[src/rtl/mem_port_sequencer.sv]
// mem_port_sequencer
// Multi-cycle sequencer that shares one single-port memory between instruction
// fetch and data load/store. Each pass fetches the word at pc, lets the core
// decode it, performs the data access if one is needed, then pulses enable so
// the core commits exactly one instruction.
module mem_port_sequencer #(
    parameter int AW = 32,
    parameter int DW = 32,
    parameter int CW = 32
) (
    input  logic          clk,
    input  logic          reset,
    input  logic          run,
    input  logic [AW-1:0] pc,
    input  logic          d_rd,
    input  logic          d_wr,
    input  logic [AW-1:0] d_addr,
    input  logic [DW-1:0] d_wdata,
    output logic [DW-1:0] instr,
    output logic [DW-1:0] rdata,
    output logic          enable,
    output logic          mem_req,
    output logic          mem_we,
    output logic [AW-1:0] mem_addr,
    output logic [DW-1:0] mem_wdata,
    input  logic [DW-1:0] mem_rdata,
    input  logic          mem_ack,
    output logic [CW-1:0] instr_count,
    output logic [CW-1:0] stall_count
);

    typedef enum logic [2:0] {
        S_IDLE   = 3'd0,
        S_FETCH  = 3'd1,
        S_DECIDE = 3'd2,
        S_DATA   = 3'd3,
        S_EXEC   = 3'd4
    } state_t;

    state_t r_state;
    state_t w_state_next;

    logic          w_load_pc;     // capture pc as the next fetch address
    logic          w_load_data;   // capture the data access set-up in DECIDE
    logic          w_fetch_ack;
    logic          w_data_ack;
    logic          w_stalling;

    logic [DW-1:0] r_instr;
    logic [DW-1:0] r_rdata;
    logic          r_mem_we;
    logic [AW-1:0] r_mem_addr;
    logic [DW-1:0] r_mem_wdata;
    logic [CW-1:0] r_instr_count;
    logic [CW-1:0] r_stall_count;

    // Acks only matter while a request is actually outstanding.
    assign w_fetch_ack = (r_state == S_FETCH) && mem_ack;
    assign w_data_ack  = (r_state == S_DATA) && mem_ack;
    assign w_stalling  = (r_state == S_FETCH) || (r_state == S_DECIDE) ||
                         (r_state == S_DATA);

    // State register; reset abandons any outstanding request.
    always_ff @(posedge clk) begin
        if (reset) begin
            r_state <= S_IDLE;
        end else begin
            r_state <= w_state_next;
        end
    end

    // Next-state decode plus the load strobes for the address/control registers.
    always_comb begin
        w_state_next = r_state;
        w_load_pc    = 1'b0;
        w_load_data  = 1'b0;
        case (r_state)
            S_IDLE: begin
                if (run) begin
                    w_state_next = S_FETCH;
                    w_load_pc    = 1'b1;
                end
            end
            S_FETCH: begin
                if (mem_ack) begin
                    w_state_next = S_DECIDE;
                end
            end
            S_DECIDE: begin
                // A store takes priority if the decoder flags both.
                if (d_wr || d_rd) begin
                    w_state_next = S_DATA;
                    w_load_data  = 1'b1;
                end else begin
                    w_state_next = S_EXEC;
                end
            end
            S_DATA: begin
                if (mem_ack) begin
                    w_state_next = S_EXEC;
                end
            end
            S_EXEC: begin
                if (run) begin
                    w_state_next = S_FETCH;
                    w_load_pc    = 1'b1;
                end else begin
                    w_state_next = S_IDLE;
                end
            end
            default: begin
                w_state_next = S_IDLE;
            end
        endcase
    end

    // Memory address/control registers; held constant while a request is open.
    always_ff @(posedge clk) begin
        if (reset) begin
            r_mem_we    <= 1'b0;
            r_mem_addr  <= '0;
            r_mem_wdata <= '0;
        end else if (w_load_pc) begin
            r_mem_we   <= 1'b0;
            r_mem_addr <= pc;
        end else if (w_load_data) begin
            r_mem_we   <= d_wr;
            r_mem_addr <= d_addr;
            if (d_wr) begin
                r_mem_wdata <= d_wdata;
            end
        end
    end

    // Instruction and load-data latches; each changes only on its own ack.
    always_ff @(posedge clk) begin
        if (reset) begin
            r_instr <= '0;
            r_rdata <= '0;
        end else begin
            if (w_fetch_ack) begin
                r_instr <= mem_rdata;
            end
            if (w_data_ack && !r_mem_we) begin
                r_rdata <= mem_rdata;
            end
        end
    end

    // Free-running performance counters; both wrap silently.
    always_ff @(posedge clk) begin
        if (reset) begin
            r_instr_count <= '0;
            r_stall_count <= '0;
        end else begin
            if (r_state == S_EXEC) begin
                r_instr_count <= r_instr_count + CW'(1);
            end
            if (w_stalling) begin
                r_stall_count <= r_stall_count + CW'(1);
            end
        end
    end

    assign enable      = (r_state == S_EXEC);
    assign mem_req     = (r_state == S_FETCH) || (r_state == S_DATA);
    assign mem_we      = r_mem_we;
    assign mem_addr    = r_mem_addr;
    assign mem_wdata   = r_mem_wdata;
    assign instr       = r_instr;
    assign rdata       = r_rdata;
    assign instr_count = r_instr_count;
    assign stall_count = r_stall_count;

endmodule

[config.mk]
export PLATFORM = ihp-sg13g2
export DESIGN_NAME = mem_port_sequencer
export DESIGN_NICKNAME = d
export VERILOG_FILES = /design/src/rtl/mem_port_sequencer.sv
export SDC_FILE = /design/constraint.sdc
export NUM_CORES = 1
export LEC_CHECK = 0
export BUFFER_PORTS_ARGS = -buffer_cell sg13g2_buf_4
export CORE_MARGIN = 25
export CORE_UTILIZATION = 39
export CTS_CLUSTER_SIZE = 8
export DETAILED_ROUTE_END_ITERATION = 6
export GPL_ROUTABILITY_DRIVEN = 0
export SLEW_MARGIN = 20
export SYNTH_ARGS = -nofsm -noshare
export SYNTH_HDL_FRONTEND = slang
export SYNTH_SLANG_ARGS = --single-unit
export TNS_END_PERCENT = 5
[constraint.sdc]
create_clock -name clk -period 1.62 [get_ports clk]
set_input_delay 0.081 -clock clk [delete_from_list [all_inputs] [get_ports clk]]
set_output_delay 0.081 -clock clk [all_outputs]
set_load 0.02 [all_outputs]
### Yosys cells after proc, flatten, opt, wreduce, memory -nomap -nowiden

Cells that the tools add are included.
Widths: inputs -> output; s select.

| word-level totals | value |
|---|---|
| register bits after elaboration | 196 |
| output and inout bits | 195 |
| input port bits | 134 |

| cells by class | value |
|---|---|
| reduce and logical (&&, ||, !) cells | 14 |
| eq/ne operators | 7 |
| muxes and demuxes | 12 |
| bitwise operators | 1 |
| add/subtract/negate cells | 2 |

Operator list:

| operator | number |
|---|---|
| $add 32x1->32 const B | 2 |
| $mux 32 | 2 |
| $pmux 3 s5 | 1 |
| $mux 3 | 4 |
| $eq 3x2->1 const B | 2 |
| $ne 2x2->1 const B | 3 |
| $reduce_and 3->1 | 2 |
| $mux 1 | 5 |
| $logic_or 1x1->1 | 4 |
| $reduce_or 2->1 | 2 |
| $eq 3x1->1 const B | 1 |
| $eq 3x3->1 const B | 1 |
| $logic_and 1x1->1 | 3 |
| $logic_not 3->1 | 1 |
| $reduce_bool 2->1 | 1 |
| $logic_not 1->1 | 1 |
| $not 1->1 | 1 |

### Depth between registers and ports, before layout

| depth | value |
|---|---|
| depth after elaboration | 5 |
| depth in mapped cells | 9 |
| gate-level depth less buffers | 5 |

### Worst setup path before layout

OpenSTA, ideal clock, no wires.

| timing | value |
|---|---|
| kind | reg-to-reg |
| start point | register r_stall_count[9], in the netlist stall_count[9] |
| end point | register r_stall_count[29], in the netlist stall_count[29] |
| path slack | 0.363 ns |
| required time | 1.494 ns |
| library setup time | 0.126 ns |
| arrival time | 1.131 ns |
| clock period less this slack | 1.257 ns |
| stages on the path, launching flop included | 8 |
| cell sequence | dfrbpq_1 -> buf_4 -> nand4_1 -> nor3_2 -> nand4_1 -> buf_4 -> or3_1 -> a21oi_1 |

| on the way | value |
|---|---|
| word-level cells in the longest chain between the ends | 1 |

Ends and longest elaborated chain:

| item | line | source |
|---|---|---|
| start, declared | 55 | `logic [CW-1:0] r_stall_count;` |
| start signal, assigned | 160 | `r_stall_count <= r_stall_count + CW'(1);` |
| $add 32x1->32 | 160 |  |

No other way between the ends.
A chain may end at the register's enable or synchronous reset.

### Worst setup path after layout

| timing | value |
|---|---|
| start point | register r_state[1] |
| end point | register r_mem_addr[5], in the netlist mem_addr[5] |

| on the way | value |
|---|---|
| word-level cells in the longest chain between the ends | 4 |

Ends and longest elaborated chain:

| item | line | source |
|---|---|---|
| start, declared | 40 | `state_t r_state;` |
| start signal, assigned | 68 | `r_state <= w_state_next;` |
| $eq 3x3->1 / $logic_not 3->1 (equally long branches) | 77 | `case (r_state)` |
| $reduce_or 2->1 (no line) | -- |  |
| $mux 1 | -- |  |
| $mux 32 / $reduce_bool 2->1 (equally long branches) | -- |  |
| end signal, assigned | 125 | `r_mem_addr <= pc;` |
| end signal, assigned | 128 | `r_mem_addr <= d_addr;` |
| end, declared | 52 | `logic [AW-1:0] r_mem_addr;` |

Parallel ways exist; a longest one is shown, timed or not.

==> run_results.csv <==
group,metric,value,unit
timing,slew_viol_final,0,
clock_tree,clkSinkCount,196,
placed_design,placed_cell_area,0.0230,mm2
drt,drc,0,
finish,layout.cells.most_common_list,"buf_4, nand2_1, dfrbpq_1, tiehi, dlygate4sd3_1",
logic_synthesis,yosysUniqueCellTypes,30,
logic_synthesis,muxShareOfSynthArea,0,
min_path,hold_class,"in2reg",
placed_design,hpwlAfterDp,36500,um
timing,drv_fanout,1,
finish,area_growth,60.6,%
grt,grt-busiest-layer,"Metal2",
worst_setup_path,critPathLaunchType,"register",
worst_setup_path,r2r_start,"r_state[1]$_SDFFE_PP0P_",
timing,fin_tns_setup,0,ns
floorplan,initial_utilization,0.395,
power_and_ir_drop,power.density,464,mW/mm2
floorplan,core_area,0.0420,mm2
finish,nets,1843,
logic_synthesis,synth_comb_area_leader,"simple AND/OR/NAND/NOR gates",
floorplan,rows,54,
grt,grt_pass1_vias,9263,
worst_setup_path,r2r_slack,0.11,ns
grt,metal2_usage,0.242,
floorplan,num_tap_cells,0,
grt,metal4_usage,0.00530,
worst_setup_path,endpoint_kind,"register",
timing,fin_skew,0.00666,ns
finish,multi_input_area,0.00631,mm2
drt,wl,47300,um
power_and_ir_drop,vdd_drop_max,19.1,mV
placed_design,io_buffer_count,328,
finish,drive_gt1_frac,0.231,
worst_setup_path,required,1.87,ns
placed_design,dp_cells,1528,
timing,tightest_slew,0.347,ns
floorplan,boundaryPins,329,
drt,wire_per_inst,27.7,um
logic_synthesis,synth_area,0.0166,mm2
timing,fmax,664,MHz
min_path,hp-start,"run",
worst_setup_path,crit_top_cell,"buf_2",
floorplan,die_x,256,um
timing,final_hold_viol_count,0,
clock_tree,cts_buffer_depth,3,
worst_setup_path,slowest_delay,0.40,ns
clock_tree,clkLatencyLatePin,0.37,ns
grt,grt_use_total,0.0946,
grt,grt_pass1_wl,70200,um
logic_synthesis,synth_cells,969,
timing,finalCritPeriodShare,0.930,
finish,fin_cells,1711,
drt,dr.first_iter.drc_count,592,
logic_synthesis,synth-simple-area-share,0.239,
grt,antenna_found_initial,0,
timing,rsz0062_at_grt,"no",
worst_setup_path,cp_data_arrival_time,1.76,ns
finish,mostFrequentLayoutCell,"buf_4",
clock_tree,cts-root-buf,"buf_8",
worst_setup_path,path_cells,"nor2_1, buf_1, buf_2, buf_2, a221oi_1, nor3_1, dlygate4sd3_1",
timing,maxSlewHeadroom,0.862,
worst_setup_path,path_max_fanout,8,
worst_setup_path,slowest_stage,"dlygate4sd3_1",
grt,grt_max_degree,17,
floorplan,die_y,256,um
clock_tree,numCtsBuffers,49,
logic_synthesis,syn_avg_cell_area,17.1,um2
finish,antenna_cells,0,
run_status,status,"finished, violations left",
drt,vias,9006,
logic_synthesis,synth-seq-cells,196,
logic_synthesis,synth-xor-area-share,0.0454,
finish,nFillCells,2054,
drt,first_pass_iters,4,
finish,ff_latch_area,0.00960,mm2
grt,grtUsagemetal3,0.142,
logic_synthesis,synth-seq-area-share,0.578,
finish,final_area,0.0267,mm2
drt,vias_per_cell,5.26,
logic_synthesis,synth_compound_area_frac,0.0954,
floorplan,die_area,0.0657,mm2
logic_synthesis,synth_flop_cell,"dfrbpq_1",
power_and_ir_drop,leakage,1190,nW
clock_tree,cts_max_level,5,
timing,hold_slack,0.0433,ns
drt,antenna_left,0,
worst_setup_path,crit_start,"r_state[1]$_SDFFE_PP0P_",
clock_tree,clk_pin_slew,0.03,ns
timing,finalSetupViolCount,0,
run,cap_violations,0,
logic_synthesis,ys.warnings.count,1,
worst_setup_path,critical_path_class,"reg2reg",
run_status,violations,"max-fanout violations",
grt,grt_overflow_total,0,
clock_tree,cts_tree,"built",
timing,fin_crit,1.51,ns
-- state kept, by name (all words and copies together) (netlist names) --
signal,count
instr,32
instr_count,32
mem_addr,32
mem_wdata,32
mem_we,1
r_state,3
rdata,32
stall_count,32
-- layer usage --
layer	share of wire	wire length, um
Metal5	0	0
Metal4	0.037	1770
Metal3	0.43	20200
Metal2	0.53	25300
-- critical path, delay by kind of cell, from the launching register on --
| kind | cells | cell delay, ns |
|---|---|---|
| simple gates | 2 | 0.25 |
| flops | 1 | 0.23 |
| compound gates | 1 | 0.10 |
| buf+inv | 4 | 0.81 |
-- logic make-up (layout without fill, tap and decap cells) --
logic type | Yosys count | count (layout)
DFF | 196 | 196
and+or+nand+nor | 479 | 479
other | 1 | 196
AOI/OAI and AO/OA | 154 | 154
buffers and inverters | 87 | 634
xor gates and xnor gates | 52 | 52
-- repair_timing --
item / 4_1_cts / 5_1_grt
setup buffers: 0 / 0
endpoints found under the hold margin: 130 / 0
setup endpoints to repair: 0 / 3
hold buffers: 130 / 0
resized for setup: 0 / 3
-- metrics by stage --
stage	setup WS (ns)	utilization	total power [W]
6_report	0.114	0.635	0.0124
5_1_grt	0.0123	0.635	0.0127
4_1_cts	0.0162	0.634	0.0124
3_5_place_dp	0.193	0.547	0.00775
3_3_place_gp	0.196	0.547	0.00774
2_1_floorplan	0.363	-	0.00725
-- cells in the mapped netlist, drive strengths merged, types with 14 or more instances --
cell type / count / area (um2)
nor2b: 41 / 372
dfrbpq: 196 / 9600
xor2: 38 / 552
buf: 77 / 644
nand4: 28 / 305
nand3: 21 / 191
nand2: 212 / 1540
nor2: 95 / 689
nor3: 44 / 414
xnor2: 14 / 203
a221oi: 32 / 464
a21oi: 108 / 980
-- cell type report --
type | instances | area share
clock buffer | 49 | 0.0564
multi-input combinational | 685 | 0.237
clock inverter | 4 | 0.000816
inverter | 10 | 0.00204
sequential | 196 | 0.360
timing repair buffer | 571 | 0.291
tie | 196 | 0.0533
-- worst paths after layout --
| kind | end | depth (start not counted) |
|---|---|---|
| worst max-delay path | mem_addr[5]$_SDFFE_PP0P_ | 7 |
| worst min-delay path | r_state[0]$_SDFFE_PP0P_ | 4 |
| worst max register to register | mem_addr[5]$_SDFFE_PP0P_ | 7 |
| worst min register to register | instr[8]$_SDFFE_PP0P_ | 2 |
-- power by group --
| part | internal [W] | switching (W) |
|---|---|---|
| sequential | 0.00673 | 0.0000545 |
| combinational | 0.000607 | 0.000523 |
| clock | 0.00294 | 0.00151 |
Note: power is estimated with default switching activity, not from simulation.
